[config.mk]
export PLATFORM = ihp-sg13g2
export DESIGN_NAME = bcp_scan_controller
export DESIGN_NICKNAME = d
export VERILOG_FILES = /design/src/rtl/bcp_scan_controller.sv
export SDC_FILE = /design/constraint.sdc
export NUM_CORES = 1
export LEC_CHECK = 0
export BUFFER_PORTS_ARGS = -buffer_cell sg13g2_buf_4
export CORE_MARGIN = 25
export CORE_UTILIZATION = 42
export DETAILED_ROUTE_END_ITERATION = 10
export PLACE_DENSITY = 0.66
export SYNTH_ARGS = -nofsm -noshare
export SYNTH_HDL_FRONTEND = slang
export SYNTH_SLANG_ARGS = --single-unit
export TNS_END_PERCENT = 30
[constraint.sdc]
create_clock -name clk -period 1.91 [get_ports clk]
set_clock_uncertainty 0.15 [all_clocks]
set_input_delay 0.0955 -clock clk [delete_from_list [all_inputs] [get_ports clk]]
set_output_delay 0.0955 -clock clk [all_outputs]
set_load 0.005 [all_outputs]
[src/rtl/bcp_scan_controller.sv]
// rtl/bcp_scan_controller.sv - one BCP pass over clause memory driving external evaluators
// Fetches each clause, evaluates it, forwards implications and stops at the first conflict.
module bcp_scan_controller #(
    parameter int VAR_PER_CLAUSE   = 5,
    parameter int VARIABLE_BITS    = 7,
    parameter int NUM_VARIABLE     = 128,
    parameter int CLAUSE_ADDR_BITS = 10,
    parameter int CLAUSE_W         = VAR_PER_CLAUSE*VARIABLE_BITS + 2*VAR_PER_CLAUSE
) (
    input  logic                                    clk,
    input  logic                                    rst_n,
    input  logic                                    start,
    input  logic [CLAUSE_ADDR_BITS-1:0]             num_clauses,
    input  logic [NUM_VARIABLE-1:0]                 assigned,
    input  logic [NUM_VARIABLE-1:0]                 value,
    output logic                                    clause_rd_en,
    output logic [CLAUSE_ADDR_BITS-1:0]             clause_rd_addr,
    input  logic [CLAUSE_W-1:0]                     clause_rd_data,
    output logic [VAR_PER_CLAUSE-1:0]               ev_unassign,
    output logic [VAR_PER_CLAUSE-1:0]               ev_mask,
    output logic [VAR_PER_CLAUSE-1:0]               ev_val,
    output logic [VAR_PER_CLAUSE-1:0]               ev_pole,
    output logic [VAR_PER_CLAUSE*VARIABLE_BITS-1:0] ev_variable,
    input  logic                                    ev_partial_sat,
    input  logic                                    ev_is_unit,
    input  logic                                    ev_new_val,
    input  logic [VARIABLE_BITS-1:0]                ev_implied_var,
    output logic                                    imp_valid,
    input  logic                                    imp_ready,
    output logic [VARIABLE_BITS-1:0]                imp_var,
    output logic                                    imp_val,
    output logic                                    busy,
    output logic                                    done,
    output logic                                    conflict,
    output logic [CLAUSE_ADDR_BITS-1:0]             conflict_clause,
    output logic [CLAUSE_ADDR_BITS:0]               imp_count
);

    typedef enum logic [2:0] {
        S_IDLE, S_FETCH, S_WAIT, S_EVAL, S_EMIT, S_DONE
    } state_t;

    state_t                      state_q;
    logic [CLAUSE_ADDR_BITS-1:0] num_q;
    logic [CLAUSE_ADDR_BITS-1:0] idx_q;
    logic [CLAUSE_W-1:0]         clause_q;
    logic                        rd_en_q;
    logic [CLAUSE_ADDR_BITS-1:0] rd_addr_q;
    logic                        imp_valid_q;
    logic [VARIABLE_BITS-1:0]    imp_var_q;
    logic                        imp_val_q;
    logic                        busy_q;
    logic                        done_q;
    logic                        conflict_q;
    logic [CLAUSE_ADDR_BITS-1:0] conflict_clause_q;
    logic [CLAUSE_ADDR_BITS:0]   imp_count_q;

    logic [VARIABLE_BITS-1:0]    lit_var;
    logic                        any_unassigned;
    logic                        eval_unit;
    logic                        eval_conflict;
    logic                        do_advance;
    logic [CLAUSE_ADDR_BITS:0]   idx_inc;
    logic                        last_clause;

    assign ev_pole     = clause_q[VAR_PER_CLAUSE-1:0];
    assign ev_mask     = clause_q[2*VAR_PER_CLAUSE-1:VAR_PER_CLAUSE];
    assign ev_variable = clause_q[CLAUSE_W-1:2*VAR_PER_CLAUSE];

    always_comb begin
        ev_unassign = '0;
        ev_val      = '0;
        lit_var     = '0;
        for (int i = 0; i < VAR_PER_CLAUSE; i++) begin
            lit_var        = clause_q[2*VAR_PER_CLAUSE + VARIABLE_BITS*i +: VARIABLE_BITS];
            ev_unassign[i] = ~assigned[lit_var];
            ev_val[i]      = value[lit_var];
        end
    end

    // Evaluation priority: satisfied, then unit, then conflict; anything else just moves on.
    assign any_unassigned = |(ev_unassign & ev_mask);
    assign eval_unit      = !ev_partial_sat && ev_is_unit;
    assign eval_conflict  = !ev_partial_sat && !ev_is_unit && !any_unassigned;
    assign do_advance     = ((state_q == S_EVAL) && !eval_unit && !eval_conflict) ||
                            ((state_q == S_EMIT) && imp_valid_q && imp_ready);
    assign idx_inc        = {1'b0, idx_q} + 1'b1;
    assign last_clause    = (idx_inc == {1'b0, num_q});

    always_ff @(posedge clk or negedge rst_n) begin
        if (!rst_n) begin
            state_q           <= S_IDLE;
            num_q             <= '0;
            idx_q             <= '0;
            clause_q          <= '0;
            rd_en_q           <= 1'b0;
            rd_addr_q         <= '0;
            imp_valid_q       <= 1'b0;
            imp_var_q         <= '0;
            imp_val_q         <= 1'b0;
            busy_q            <= 1'b0;
            done_q            <= 1'b0;
            conflict_q        <= 1'b0;
            conflict_clause_q <= '0;
            imp_count_q       <= '0;
        end else begin
            done_q  <= 1'b0;
            rd_en_q <= 1'b0;
            case (state_q)
                S_IDLE: begin
                    if (start) begin
                        num_q             <= num_clauses;
                        idx_q             <= '0;
                        busy_q            <= 1'b1;
                        conflict_q        <= 1'b0;
                        conflict_clause_q <= '0;
                        imp_count_q       <= '0;
                        if (num_clauses == '0) begin
                            state_q <= S_DONE;
                        end else begin
                            rd_en_q   <= 1'b1;
                            rd_addr_q <= '0;
                            state_q   <= S_FETCH;
                        end
                    end
                end
                S_FETCH: state_q <= S_WAIT;
                S_WAIT: begin
                    clause_q <= clause_rd_data;
                    state_q  <= S_EVAL;
                end
                S_EVAL: begin
                    if (eval_unit) begin
                        imp_var_q   <= ev_implied_var;
                        imp_val_q   <= ev_new_val;
                        imp_valid_q <= 1'b1;
                        state_q     <= S_EMIT;
                    end else if (eval_conflict) begin
                        conflict_q        <= 1'b1;
                        conflict_clause_q <= idx_q;
                        state_q           <= S_DONE;
                    end
                end
                S_EMIT: begin
                    if (imp_ready) begin
                        imp_valid_q <= 1'b0;
                        imp_count_q <= imp_count_q + 1'b1;
                    end
                end
                S_DONE: begin
                    done_q  <= 1'b1;
                    busy_q  <= 1'b0;
                    state_q <= S_IDLE;
                end
                default: state_q <= S_IDLE;
            endcase

            // Shared by the EVAL and EMIT exits; overrides the state hold above.
            if (do_advance) begin
                if (last_clause) begin
                    state_q <= S_DONE;
                end else begin
                    idx_q     <= idx_inc[CLAUSE_ADDR_BITS-1:0];
                    rd_en_q   <= 1'b1;
                    rd_addr_q <= idx_inc[CLAUSE_ADDR_BITS-1:0];
                    state_q   <= S_FETCH;
                end
            end
        end
    end

    assign clause_rd_en    = rd_en_q;
    assign clause_rd_addr  = rd_addr_q;
    assign imp_valid       = imp_valid_q;
    assign imp_var         = imp_var_q;
    assign imp_val         = imp_val_q;
    assign busy            = busy_q;
    assign done            = done_q;
    assign conflict        = conflict_q;
    assign conflict_clause = conflict_clause_q;
    assign imp_count       = imp_count_q;

endmodule
==> results.md <==
- Status: complete, but fails checks
- Failing checks: max-fanout violations, negative setup slack
- Combinational power share: 76.1%
- CTS tree: built
- Cells on Worst Hold Path: 5
- Post-route ant nets: 0
- RSZ-0062 raised after global routing: true
- DRC Markers: 0
- Clk root buf: buf_8
- Port Buf Inserts: 423
- Setup TNS: -13.06 ns
- WL per Instance: 48.18 um
- Sink Count: 112
- Final net count: 2437
- Final Hold Slack: 0.02415 ns
- Type of origin of the critical path: flip-flop
- Initial antenna violation count: 0
- First-pass GRT wire length: 143900 um
- Core Util, Final: 57.09%
- Row count: 70
- Total Die Area: 101700 um2
- Worst VDD drop: 15.80 mV
- CTS buffer count: 17
- Clock Pin Slew Worst Setup and Hold Paths: 0.04 ns
- HP Class: input port to flip-flop
- Pint: 0.01939 W
- FF-to-FF path depth: 14
- Pin count of the biggest net entering global routing: 17
- Clock latency on the worst-skew pair: 0.32 ns
- Synth warnings: 1
- Core Area: 71000 um2
- Ranking of synthesized cells by area: mux4_1, dfrbpq_1, mux2_1
- Share of cells above drive strength 1: 32.80%
- TritonRoute pass-1 iters: 4
- Power, Total: 0.02950 W
- Cell Pwr Density: 727.8 nW/um2
- Vert. Die Dim: 318.9 um
- Routability congestion estimate: 0.6138
- Switching Fraction: 34.27%
- GR Overflow Total: 0
- I/O Pins: 424
- DRT iter0 DRCs: 1138
- Final WL: 102400 um
- Power share of the clock group: 7.2%
- Dpl ws: -0.5198 ns
- Area of all sequential standard cells: 5510 um2
- Max Cap Violations: 0
- Final period util: 120.2%
- Crit. End Element: flip-flop
- Synth-to-Final Area Change: 33.47%
- Multi-input gate area: 20670 um2
- Syn Inst Count: 1517
- Max Slew Vio Count: 0
- Smallest setup slack after layout: -0.3849 ns
- Peak Freq: 435.8 MHz
- Synthesized Nets: 1842
- Worst Path Required: 1.96 ns
- Gr usage total: 12.73%
- Synthesized cell area: 30370 um2
- Die width: 318.9 um
- Tapcell Cnt: 0
- Seq/Total Area, Yosys: 18.07%
- Leakage power: 2324 nW
- Crit path kind: flip-flop to flip-flop
- Diode count: 0
- Clock Path Buffers: 2
- Post-synth top area share: 44.67%
- Yosys top cell by area: mux4_1
- Largest driver fanout on the critical path: 8
- Cell variety after synth: 37
- Critical path data arrival time: 2.34 ns
- Routed vias/inst: 7.357
- Final setup fails: 42
- Routed via count: 15.63k
- Max-fanout violation count: 1
- Final hold viol count: 0
- Initial core utilization: 42.78%
- Crit path time final: 2.295 ns
- HPWL after DPL: 86090 um
- Sw Pwr: 0.01011 W
- Reg power frac: 16.7%
- Fillers: 3515
- Number of global-route vias before repair: 16.29k
- Worst-margin pin slew: 0.3872 ns
- Max_slew headroom: 84.56%
- Synthesis-stage register bit count: 112
- H-tree Lvls: 4
- Syn_area_per_cell: 20.02 um2
==> path summary, 6_finish.rpt <==
check	start	end	slack (ns)
setup reg to reg	clause_q[17]$_DFFE_PN0P_	clause_rd_addr[4]$_DFF_PN0_	-0.38
hold / removal	ev_partial_sat	imp_valid$_DFFE_PN0P_	0.02
min in group asynchronous	rst_n	clause_q[12]$_DFFE_PN0P_	0.44
setup / recovery	clause_q[17]$_DFFE_PN0P_	clause_rd_addr[4]$_DFF_PN0_	-0.38
hold reg to reg	clause_rd_addr[0]$_DFF_PN0_	clause_rd_addr[0]$_DFF_PN0_	0.15
max in group asynchronous	rst_n	imp_var[0]$_DFFE_PN0P_	0.78
==> Yosys cell counts <==
cell type,number
mux4_1,356
buf_1,317
mux2_1,137
dfrbpq_1,112
nor2_1,71
nand2_1,65
o21ai_1,49
buf_2,38
buf_8,33
nand3_1,33
nor2b_1,33
and2_1,29
buf_4,25
nand2b_1,23
a21o_1,21
a21oi_1,18
a22oi_1,18
inv_1,17
nand4_1,17
xnor2_1,13
nor3_1,12
xor2_1,12
nor4_1,11
buf_16,9
or3_1,8
a221oi_1,7
and4_1,5
or4_1,5
inv_2,4
nand3b_1,4
nor4_2,4
or2_1,4
and3_1,3
a21oi_2,1
and2_2,1
inv_4,1
nand2b_2,1
==> metrics by stage <==
| stage | instance area (um2) | cells |
|---|---|---|
| 2_1_floorplan | 30370 | 1517 |
| 3_3_place_gp | 37090 | 1997 |
| 3_5_place_dp | 37090 | 1997 |
| 4_1_cts | 40400 | 2126 |
| 5_1_grt | 40540 | 2125 |
| 6_report | 40540 | 2125 |
==> cells in the final DEF, fill, tap and decap left out, types with 60 or more instances in the layout <==
| cell | count |
|---|---|
| buf_2 | 66 |
| dlygate4sd3_1 | 68 |
| buf_1 | 320 |
| mux2_1 | 135 |
| nor2_1 | 60 |
| buf_4 | 458 |
| dfrbpq_1 | 99 |
| nand2_1 | 60 |
| buf_8 | 83 |
| mux4_1 | 356 |
==> registers in the layout (all words and copies together), names as in the netlist, 3 cells and up <==
register	cells
num_q	10
imp_count	11
state_q	3
idx_q	10
clause_q	45
conflict_clause	10
imp_var	7
clause_rd_addr	10
==> worst max-delay path, cell delays in order, from the launching register on <==
cell	delay (ns)
dfrbpq_2	0.23
buf_8	0.10
buf_16	0.07
mux2_1	0.15
nor2_2	0.04
nor4_2	0.19
or3_1	0.13
o21ai_1	0.13
a221oi_1	0.21
nand4_1	0.19
o21ai_1	0.17
buf_4	0.16
buf_8	0.09
buf_8	0.07
a21o_1	0.09
==> routing by layer <==
layer,up-vias,routed length [um],track usage (%)
Metal1,7331,-,-
Metal5,-,332,0.1237
Metal4,24,6076,1.245
Metal2,7618,48770,29.43
Metal3,661,47210,21.01
==> cell type report <==
| cell class | count | share of cell area [%] |
|---|---|---|
| Clock buffer | 32 | 2.117 |
| Multi-Input combinational cell | 961 | 50.98 |
| Timing Repair Buffer | 998 | 32.98 |
| Sequential cell | 112 | 13.59 |
| Inverter | 22 | 0.3312 |
==> cells by family (layout without fill, tap and decap cells) <==
family                    count (synthesis)  after routing  synth area share, %
buffers and inverters                   444           1052                14.25
AOI/OAI and AO/OA                       114            114                3.905
and+or+nand+nor                         329            329                9.733
muxes                                   493            493                52.85
xor gates and xnor gates                 25             25                1.195
DFF                                     112            112                18.07
==> power by group through the flow <==
| stage | combinational [W] | clock [W] | sequential [W] |
|---|---|---|---|
| floorplan | 0.0149 | 0 | 0.00458 |
| global placement | 0.0203 | 0 | 0.00489 |
| detailed placement | 0.0205 | 0 | 0.00491 |
| CTS | 0.0220 | 0.00213 | 0.00492 |
| global route | 0.0234 | 0.00224 | 0.00499 |
| finish | 0.0224 | 0.00212 | 0.00493 |
==> timing repair <==
item	in CTS	in global routing
setup buffers	31	3
gates resized for setup	176	24
hold endpoints to repair	66	2
endpoints found under the setup margin	43	45
cloned	0	0
pin swaps	19	16
hold buffers	67	1
No activity file was read; power rests on OpenSTA's default activity.
